**src/rtl/wptr_full_ctrl.sv**
```systemverilog
// ---------------------------------------------------------------------------
// wptr_full_ctrl
// Write-side pointer and full-flag generator for an asynchronous FIFO, living
// entirely in the write clock domain.
//
// Ports:
//   clk              write-domain clock, all state updates on the rising edge
//   rst_n            asynchronous active-low reset
//   winc             write request from the producer
//   rptr_gray_async  read pointer in Gray code, asynchronous to clk
//   waddr            memory write address (low bits of the binary pointer)
//   wen              memory write strobe (combinational)
//   wptr_gray        registered Gray write pointer exported to the read domain
//   wfull            registered full flag
//   wlevel           pessimistic occupancy, 0 .. 2^ADDR_WIDTH
// ---------------------------------------------------------------------------
module wptr_full_ctrl #(
    parameter int unsigned ADDR_WIDTH = 4
) (
    input  logic                  clk,
    input  logic                  rst_n,
    input  logic                  winc,
    input  logic [ADDR_WIDTH:0]   rptr_gray_async,
    output logic [ADDR_WIDTH-1:0] waddr,
    output logic                  wen,
    output logic [ADDR_WIDTH:0]   wptr_gray,
    output logic                  wfull,
    output logic [ADDR_WIDTH:0]   wlevel
);

    localparam int unsigned PW = ADDR_WIDTH + 1;

    logic [PW-1:0] wbin;
    logic [PW-1:0] wbin_next;
    logic [PW-1:0] wgray_next;
    logic [PW-1:0] rq1;
    logic [PW-1:0] rq2;
    logic [PW-1:0] rbin_s;
    logic [PW-1:0] full_cmp;
    logic          wfull_next;

    // No memory strobe can escape while reset is asserted.
    assign wen = winc & ~wfull & rst_n;

    always_comb begin
        wbin_next  = wbin + {{ADDR_WIDTH{1'b0}}, wen};
        wgray_next = wbin_next ^ (wbin_next >> 1);
        // Full when the write pointer is exactly one lap ahead of the synced
        // read pointer: in Gray code that means the top two bits inverted.
        full_cmp   = {~rq2[PW-1:PW-2], rq2[PW-3:0]};
        wfull_next = (wgray_next == full_cmp);
    end

    // Gray-to-binary: each binary bit is the XOR of all Gray bits at or above it.
    always_comb begin
        rbin_s = '0;
        for (int i = 0; i < PW; i++) begin
            rbin_s[i] = ^(rq2 >> i);
        end
    end

    // Lags real reads by the synchronizer depth, so it can only over-report.
    assign wlevel = wbin - rbin_s;
    assign waddr  = wbin[ADDR_WIDTH-1:0];

    always_ff @(posedge clk or negedge rst_n) begin
        if (!rst_n) begin
            wbin      <= '0;
            wptr_gray <= '0;
            rq1       <= '0;
            rq2       <= '0;
            wfull     <= 1'b0;
        end else begin
            wbin      <= wbin_next;
            wptr_gray <= wgray_next;
            // Two-flop synchronizer; rq1 must feed nothing but rq2.
            rq1       <= rptr_gray_async;
            rq2       <= rq1;
            wfull     <= wfull_next;
        end
    end

endmodule

```
**config.mk**
```make
export PLATFORM = asap7
export DESIGN_NAME = wptr_full_ctrl
export DESIGN_NICKNAME = d
export VERILOG_FILES = /design/src/rtl/wptr_full_ctrl.sv
export SDC_FILE = /design/constraint.sdc
export NUM_CORES = 1
export LEC_CHECK = 0
export BUFFER_PORTS_ARGS = -buffer_cell BUFx2_ASAP7_75t_R
export CORE_ASPECT_RATIO = 1.25
export CORE_UTILIZATION = 59
export CORNER = WC
export CTS_CLUSTER_SIZE = 25
export DETAILED_ROUTE_END_ITERATION = 8
export PLACE_DENSITY = 0.87
export SKIP_LAST_GASP = 1
export SLEW_MARGIN = 15
export SYNTH_ARGS = -nofsm -noshare
export SYNTH_HDL_FRONTEND = slang
export SYNTH_SLANG_ARGS = --single-unit
```
**constraint.sdc**
```tcl
# times in ps, capacitances in fF
create_clock -name clk -period 1560 [get_ports clk]
set_input_delay 468 -clock clk [delete_from_list [all_inputs] [get_ports clk]]
set_output_delay 468 -clock clk [all_outputs]
set_load 2 [all_outputs]
```
; ---- After elaboration in Yosys (flattened, before gate mapping)
; Index checks and enable logic that the tools add are counted.
[totals]
output_inout_bits = 16
wordCells = 18
inputBits = 8
regBits = 21
[op_classes]
n_addsub = 2
n_bitwise = 5
eq_ne = 1
reduce_logical = 5
[ops]
columns = cell, count
row1 = $reduce_xor A5 Y1, 5
row2 = $add A5 B1 Y5, 1
row3 = $eq A5 B5 Y1, 1
row4 = $sub A5 B5 Y5, 1
row5 = $xor A5 B4 Y5, 1
row6 = $and A1 B1 Y1, 2
row7 = $not A2 Y2, 1
row8 = $not A1 Y1, 1

; ---- Logic depth before layout (Yosys ltp)
; Gate-level depths: netlist (run 1).
[logic_depth]
ltp_word = 6
depth_mapped = 8

; ---- Worst setup path after synthesis (run 1)
; No wires, ideal clock.
[synth_path]
kind = in2out
start = input rst_n
end = output wen
required_ps = 1092.0
path_stages = 2
path_slack_ps = 548.4
t_arrival_ps = 543.6
cell_sequence = NAND3x1 INVx1
[synth_via]
elab_chain_len = 1
[synth_lines]
columns = item, line_no
row1 = start: declaration, 21  ; input logic rst_n,
row2 = $and A1 B1 Y1, 43  ; assign wen = winc & ~wfull & rst_n;
row3 = end: declaration, 25  ; output logic wen,
; No other way between the ends.

; ---- Final worst setup path (run 1)
; Ends and elaborated chain as after synthesis.

==> results of run 1 <==
==> metrics by stage <==
step | cell area (um2) | worst slack (ps) | power [uW]
final | 19.4 | 399 | 63.5
after global routing | 19.4 | 386 | 66.0
after CTS | 19.4 | 398 | 64.1
after detailed placement | 19.0 | 397 | 57.6
after global placement | 19.0 | 402 | 56.8
after floorplan | 16.3 | 548 | 48.7
==> critical path, delay by kind of cell <==
kind,cells,cell delay (ps)
buffers and inverters,3,145
AND/OR/NAND/NOR,1,75
==> state kept, by name, summed over array words and instances (netlist names) <==
name and flops:
wptr_gray 4, wfull 1, wbin 5, rq1 5, rq2 5
==> cell usage in the layout, fill, tap and decap left out, drive strengths merged <==
| cell type | instances |
|---|---|
| OA21 | 3 |
| NAND3 | 1 |
| NAND2 | 2 |
| NOR3 | 1 |
| AND4 | 2 |
| AND2 | 5 |
| DFFASRHQN | 20 |
| MAJ | 1 |
| NOR2 | 1 |
| OA31 | 1 |
| AO211 | 1 |
| OA211 | 2 |
| BUF | 27 |
| OR3 | 3 |
| INV | 20 |
| XOR2 | 3 |
| TIEHI | 20 |
| FA | 2 |
| OAI21 | 2 |
| XNOR2 | 19 |
==> where the power goes <==
part	leakage (uW)	internal (uW)	total [uW]	switching [uW]
Sequential	0.0496	15.4	19.2	3.78
Clock	0.00613	3.23	6.65	3.41
Combinational	0.0985	21.4	37.7	16.2
==> cell families after synthesis <==
| family | count (synthesis) |
|---|---|
| adder cells (fa/ha/maj) | 3 |
| other | 1 |
| XOR/XNOR | 22 |
| AO/OA/AOI/OAI | 9 |
| buffers and inverters | 22 |
| AND/OR/NAND/NOR | 15 |
| flip-flops | 20 |
==> how the worst max path moves through the flow <==
stage / slack [ps] / endpoint / cells after the start
2_1_floorplan: 548 / wen / 2
3_3_place_gp: 402 / wen / 4
3_5_place_dp: 397 / wen / 4
4_1_cts: 398 / wen / 4
5_1_grt: 386 / wen / 4
6_report: 399 / wen / 4
==> area by class of cell <==
cell class                      instances  share of cell area, %
Clock buffer                            4                   2.03
Timing Repair Buffer                   23                   8.65
Inverter                               20                   4.51
Tap cell                               40                   6.02
Multi-Input combinational cell         49                   35.1
Sequential cell                        20                   39.1
Tie cell                               20                   4.51
==> layer usage <==
metal	wire (um)	vias to the layer above	share of wire [%]	GRT usage [%]
M7	0	-	0	0
M6	0	0	0	0
M5	10	0	4.7	2.45
M4	22	16	10	2.53
M3	124	47	58	14.0
M2	58	464	27	8.87
M1	-	336	-	-
==> impl_summary.md, run 1 <==
STA
The count of endpoints failing hold in the final timing report is 0. Setup repair after global routing left no endpoint under its margin. In the finished design, the share of the clock period the worst path needs comes to 74.4%. The worst pin sits at a relative slew slack of 58.1%.

The worst hold-check slack is 67.1 ps. The peak clock frequency supported by timing is 0.861 GHz. The shortest period the worst path allows is 1161 ps. Setup violations remaining at the end of the flow were counted as 0.

For the pin with the worst max-slew slack, the measured transition is 134 ps. Adding up every negative setup slack in the final design gives 0 ps. The post-route clock skew is 6.35 ps.

The max-slew violation count is 0.

CTS
After clock tree synthesis, the clock-pin slew on the worst setup and hold paths is 49 ps. The number of H-tree levels is 1. The root buffer selected by CTS is BUFx2_ASAP7_75t_R. The maximum buffer depth of the clock tree is 2. Once the clock tree was built, the resizer swapped 0 gates to a different size. The total setup buffers inserted after CTS is 0. The clock insertion delay at the later pin of the skew report is 68 ps.

The number of CTS-inserted buffers is 3. The number of hold buffers added after CTS is 0. The tree built by TritonCTS fans out to 20 sinks. TritonCTS built the clock tree.

Finish
Registers take 7.58 um2. The layout cell share with drive strength beyond 1 is 44.1%. For this run, the share of the core covered by cells in the final layout is 79.1%.

The multi-input combinational cell area is 6.81 um2. Relative to the synthesized area, the layout overhead comes to 25.3%. Fill cells in the final layout number 111. The number of diodes added for antenna fixing is 0. After the last flow step, the layout net total stands at 147.

After the flow finishes, the layout carries non-filler instances totaling 176.

Placement
The weighted congestion at the end of routability-driven global placement is 0.478. Detailed placement ended at an HPWL of 187 um. The number of I/O port buffers is 23. The number of placed instances, taps included, is 172.

Setup path
The reg2reg setup slack is 1139 ps. Walking the worst path, the cells encountered are BUFx2 > NAND3x1 > INVx1 > BUFx2. The startpoint of the worst register-to-register path is wbin[0]. The origin of the worst setup path is rst_n. STA puts the critical path data required time at 1092 ps. The biggest cell delay along the critical path is 75 ps. The endpoint identified for the worst register-to-register timing path is wfull.

The worst register-to-register path has a depth of 4. In this run the worst path has a maximum fanout of 21. The critical path's slowest cell is NAND3x1_ASAP7_75t_R. The kind of start point of the critical path is an input port. The path type of the worst setup path is in -> out. STA puts the critical path data arrival time at 693 ps.

The cell that appears most often on the critical path is BUFx2_ASAP7_75t_R. The kind of end point of the critical path is an output pin.

Yosys
After synthesis, flip-flops and latches occupy 49.0% of the total area. The complex-gate fraction of the synthesized area is 7.92%. The average instance in the mapped netlist occupies 0.168 um2. By count the netlist is led by DFFASRHQNx1_ASAP7_75t_R (20), INVx1_ASAP7_75t_R (20), XNOR2x2_ASAP7_75t_R (17). The summed instance area of the synthesized netlist is 15.5 um2. The share of synthesized registers carrying an async set or reset is 100%. The distinct cell type count of the synthesized netlist is 22.

The basic-gate share of the synthesized area counting and, or, nand and nor cells is 9.61%. Summing the areas of all fa, ha and maj instances in the mapped netlist gives 3.49% of the synthesized area. The top cell type by total area after synthesis is DFFASRHQNx1_ASAP7_75t_R. After Yosys synthesis, XOR and XNOR cells account for 23.0% of the synthesized area. The share of the synthesized area in the top cell type is 49.0%. Yosys attributes the largest share of cell area to DFFASRHQNx1_ASAP7_75t_R (49%), XNOR2x2_ASAP7_75t_R (18%), INVx1_ASAP7_75t_R (5.7%).

For this run, the number of Yosys warnings is 1. The commonest register cell after synthesis is DFFASRHQNx1_ASAP7_75t_R. Counting every instance in the synthesized netlist gives 92.

The number of storage elements in the synthesis netlist is 20. After synthesis, the largest family of logic cells by area is XOR/XNOR gates.

Pwr
For this design the static power due to leakage is 0.154 uW. The maximum resistive drop on vdd is 1830 uV. Power spread over the standard cell area amounts to 3280 nW/um2.

Run status
The flow ran to the end, and the final reports show no timing, DRC or antenna violations.

Worst hold path
The path category of the worst min-delay check is reg -> reg. The beginning of the worst hold path is rq1[2]. The number of cells on the worst hold path is 1.

The worst hold path terminates at rq2[2].

Drt
The ratio of routed vias to standard cells is 4.90. The post-detailed-route wirelength per cell is 1.22 um. The routed design has 215 um of wire.

The post-route antenna net violation count is 0. The pre-antenna-repair detailed-routing pass consisted of 2 iterations. After detailed routing, the number of remaining DRC violations is 0. The total vias in the final route is 863.

The violation count after the first detailed-routing iteration is 19.

Floorplan
The floorplan has 20 rows. The die is 6.58 um wide. 24 I/O pins were placed. The core region is 24.5 um2. Once the floorplan was initialized, standard cells occupied 63.2% of the core. The die covers 50.8 um2.

The vertical die dimension is 7.72 um.

GRT
The total routing usage reported by global routing is 5.79%. The via count of the first global-routing pass is 934. Entering global routing, the biggest net connects 22 pins. The total global routing overflow is 0. The first-pass GRT wire length is 371 um.

Flow run
The max-cap check violation count is 0.
(Power assumes the default switching activity.)
==> inputs of run 2 (changes only) <==
--- a/config.mk
+++ b/config.mk
@@ -5,13 +5,14 @@
 export SDC_FILE = /design/constraint.sdc
 export NUM_CORES = 1
 export LEC_CHECK = 0
+export ABC_AREA = 1
 export BUFFER_PORTS_ARGS = -buffer_cell BUFx2_ASAP7_75t_R
 export CORE_ASPECT_RATIO = 1.25
-export CORE_UTILIZATION = 59
+export CORE_UTILIZATION = 55
 export CORNER = WC
 export CTS_CLUSTER_SIZE = 25
 export DETAILED_ROUTE_END_ITERATION = 8
-export PLACE_DENSITY = 0.87
+export PLACE_DENSITY = 0.82
 export SKIP_LAST_GASP = 1
 export SLEW_MARGIN = 15
 export SYNTH_ARGS = -nofsm -noshare
==> constraint.sdc (replaced) <==
# times in ps, capacitances in fF
create_clock -name clk -period 1200 [get_ports clk]
set_input_delay 360 -clock clk [delete_from_list [all_inputs] [get_ports clk]]
set_output_delay 360 -clock clk [all_outputs]
set_load 2 [all_outputs]
==> run 2 against run 1 <==
Critical path depth grew 4. Sequential cell count unchanged. Critical path type is now reg -> out. Critical endpoint is now wlevel[2]. Via count increased by 15%.
==> impl_summary.md, run 2 <==
Drt
The post-detailed-route wirelength per cell came to 1.21 um (-0.71%). The post-route antenna net violation count was 0 (unchanged). The routed length on M3 is 136 um (+9.7%). The number of design rule violations left after detail routing was 0 (unchanged).

The M2 routed wirelength after detailed routing is 75 um (+29%). The ratio of routed vias to standard cells is 4.92 (+0.35%). The routed wire length was 245 um (+14%). The number of iterations in the first detailed-routing pass is 4 (+2).

The violation count after the first detailed-routing iteration is 19 (unchanged). The detailed-routed wire length on M4 is 22 um (unchanged). The total vias in the final route is 994 (+15%).

STA
The normalized max-slew margin came to 53.0% (-5.0 points). The shortest period the worst path allows is 969 ps. The final count of negative-setup-slack endpoints was 0 (unchanged).

The final period utilization is 80.8%. The final worst setup slack is 231 ps (-168 ps). The post-route clock skew is 5.97 ps (-0.382 ps). The peak clock frequency supported by timing is 1.03 GHz.

The accumulated negative setup slack was 0 ps (unchanged). Setup repair after global routing left no endpoint under its margin. The max-slew violation count is 0 (unchanged). The actual transition at the worst max-transition pin was 150 ps (+16.1 ps). The worst hold-check slack is 68.5 ps (+1.48 ps). The count of endpoints failing hold in the final timing report came to 0 (unchanged).

CTS
The number of cells upsized or downsized after cts is 0 (unchanged). TritonCTS built the clock tree. The number of CTS-inserted buffers was 3 (unchanged). The total setup buffers inserted after CTS came to 0 (unchanged). The maximum buffer depth of the clock tree is 2 (unchanged). The clock insertion delay at the later pin of the skew report is 69 ps (about the same). The CTS sink count is 20 (unchanged). The number of H-tree levels was 1 (unchanged).

The number of hold buffers added after CTS was 0 (unchanged). The clock-pin slew reported for the worst setup and hold paths after clock tree synthesis is 51 ps (+2 ps). The tree is rooted in a BUFx2_ASAP7_75t_R.

Floorplan
The placement row count was 22 (+10%). The floorplan die area is 56.9 um2 (+12%). The effective utilization at floorplan is 57.6% (-5.5 points).

The core box area is 29.2 um2 (+19%). The number of top-level pins was 24 (unchanged). The width of the die was 6.95 um (+5.6%). The vertical die dimension is 8.18 um (+6.0%).

Yosys
INVx1_ASAP7_75t_R is the most common cell in the netlist. The share of synthesized registers carrying an async set or reset was 100% (unchanged). The number of instances in the synthesized netlist is 116 (+26%).

The commonest register cell after synthesis is DFFASRHQNx1_ASAP7_75t_R. Ranked by instance count, the synthesized netlist is headed by INVx1_ASAP7_75t_R (25), DFFASRHQNx1_ASAP7_75t_R (20), NAND2x1_ASAP7_75t_R (14). The average size of a mapped cell is 0.145 um2 (-14%). The share of synthesized area occupied by flip-flops and latches is 45.1% (-3.9 points).

The number of storage elements in the synthesis netlist is 20 (unchanged). The share of the synthesized area in the top cell type is 45.1% (-3.9 points). Yosys attributes the largest share of cell area to DFFASRHQNx1_ASAP7_75t_R (45%), NAND2x1_ASAP7_75t_R (7.3%), AOI21x1_ASAP7_75t_R (6.9%). The distinct cell type count of the synthesized netlist is 16 (-27%). Summed over all instances, the cell type with the most area after synthesis is DFFASRHQNx1_ASAP7_75t_R. The summed instance area of the synthesized netlist is 16.8 um2 (+8.8%).

The number of synthesis warnings was 1 (unchanged).

Finish
The post-route non-filler standard cell count came to 202 (+15%). The area used by sequential logic in the layout is 7.58 um2 (unchanged). The multi-input combinational cell area was 7.81 um2 (+15%). The net count of the finished layout is 169 (+15%). The number of fill cells in the layout is 161 (+45%).

Leaving out fill and tap cells, the most frequent cell in the layout is BUFx2_ASAP7_75t_R. The number of diodes added for antenna fixing came to 0 (unchanged). The top cell types in the final layout, fill and taps aside, are BUFx2_ASAP7_75t_R (26), INVx1_ASAP7_75t_R (25), DFFASRHQNx1_ASAP7_75t_R (20), TIEHIx1_ASAP7_75t_R (20), NAND2x1_ASAP7_75t_R (14).

The largest registers in the layout are rq1 x5, rq2 x5, wbin x5. From synthesis to final layout, the design area changed by 23.1%. The layout cell share with drive strength beyond 1 is 27.2% (-17 points).

Setup path
The data required time at the worst endpoint is 840 ps (-252 ps). The worst setup path is launched from a flip-flop. The critical path's slowest cell is DFFASRHQNx1_ASAP7_75t_R.

The biggest cell delay along the critical path is 117 ps (+42 ps). The path type of the worst setup path is reg -> out. Walking the worst path, the cells encountered are XOR2x2 > XOR2x1 > XOR2x2 > XOR2x1 > OR2x4 > FAx1 > XNOR2x2 > BUFx2. The origin of the worst setup path is rq2[3]. The worst path arrival time is 609 ps (-84 ps). The largest fanout of any net on the critical path is 4 (-81%). The startpoint of the worst register-to-register path is wbin[0].

STA classifies the critical path endpoint as an output pin.

GRT
The via count of the first global-routing pass is 994 (+6.4%). The first-pass GRT wire length was 420 um (+13%). The maximum number of pins on one net before global-route repair was 24 (+9.1%). The total routing usage reported by global routing is 5.82% (+0.035 points).

The total global routing overflow is 0 (unchanged).

Placement
The worst setup slack before clock tree synthesis came to 264 ps (-134 ps). The HPWL after detailed placement is 210 um (+12%). The cell count after placement was 198 (+15%).

The weighted congestion at the end of routability-driven global placement is 0.475 (-0.59%). The number of I/O port buffers is 23 (unchanged).

Pwr
The static leakage power was 0.159 uW (+2.9%). The maximum resistive drop on vdd is 2140 uV (+17%). The total power density per cell area is 3900 nW/um2 (+19%).

Flow run
The max-cap check violation count was 0 (unchanged).

Worst hold path
The path class of the tightest hold or removal check is reg -> reg. The startpoint identified for the worst hold timing path is rq1[2].

Run status
The flow ran to the end, and the final reports show no timing, DRC or antenna violations.
==> run 2: cell count changes after synthesis, sizes merged, moves of 3 or more <==
cell / previous run / this run
XNOR2: 19 / 3
NAND2: 2 / 14
AOI21: 0 / 10
NOR2: 1 / 9
XOR2: 3 / 9
INV: 20 / 25
OAI21: 2 / 7
OA21: 3 / 0
OR3: 3 / 0
==> run 2: worst paths after layout <==
| path | end | slack (ps) | cells past startpoint |
|---|---|---|---|
| max reg2reg | wfull | 785 | 6 |
| max | wlevel[2] | 231 | 8 |
| max in group asynchronous | rq2[3] | 856 | 1 |
| min reg2reg | rq2[2] | 69 | 1 |
| min | rq2[2] | 69 | 1 |
| min in group asynchronous | wbin[3] | 301 | 1 |
==> run 2: cells by family after synthesis <==
kind of cell	synth area share (%)
xor+xnor	11.7
flops	45.1
compound gates	11.8
fa+ha+maj	2.43
other cells	0.260
simple gates	20.5
buf+inv	8.23
==> run 2: routing by layer <==
metal | global-route usage [%] | share of wire (%) | vias to the layer above
M7 | 0 | 0 | -
M6 | 0 | 0 | 0
M5 | 2.58 | 4.5 | 0
M4 | 2.65 | 9.0 | 16
M3 | 12.8 | 56 | 54
M2 | 10.4 | 31 | 529
M1 | - | - | 395
==> run 2: layout make-up <==
cell class                 count  area share (%)
clock buffer                   4            1.90
inverter                      25            5.28
multi-input combinational     66            37.7
sequential                    20            36.6
tap                           44            6.19
tie                           20            4.22
timing repair buffer          23            8.09
==> run 2: power by group <==
group,internal (uW),switching (uW),total [uW]
clock,4.20,4.61,8.82
sequential,19.4,5.45,24.9
combinational,21.6,25.4,47.0
==> run 2: through the flow <==
step                      utilization [%]  total power (uW)  instance area [um2]
after floorplan                         -              62.3                 17.7
after global placement               69.6              72.0                 20.3
after detailed placement             69.6              72.9                 20.3
after CTS                            71.0              81.5                 20.7
after global routing                 71.0              84.3                 20.7
final                                71.0              80.7                 20.7
==> run 2: critical path, delay by kind of cell, from the launching register on <==
family                   cells  cell delay [ps]
flip-flops                   1              117
adder cells (fa/ha/maj)      1               41
AND/OR/NAND/NOR              1               56
buffers and inverters        1               33
XOR/XNOR                     5              291
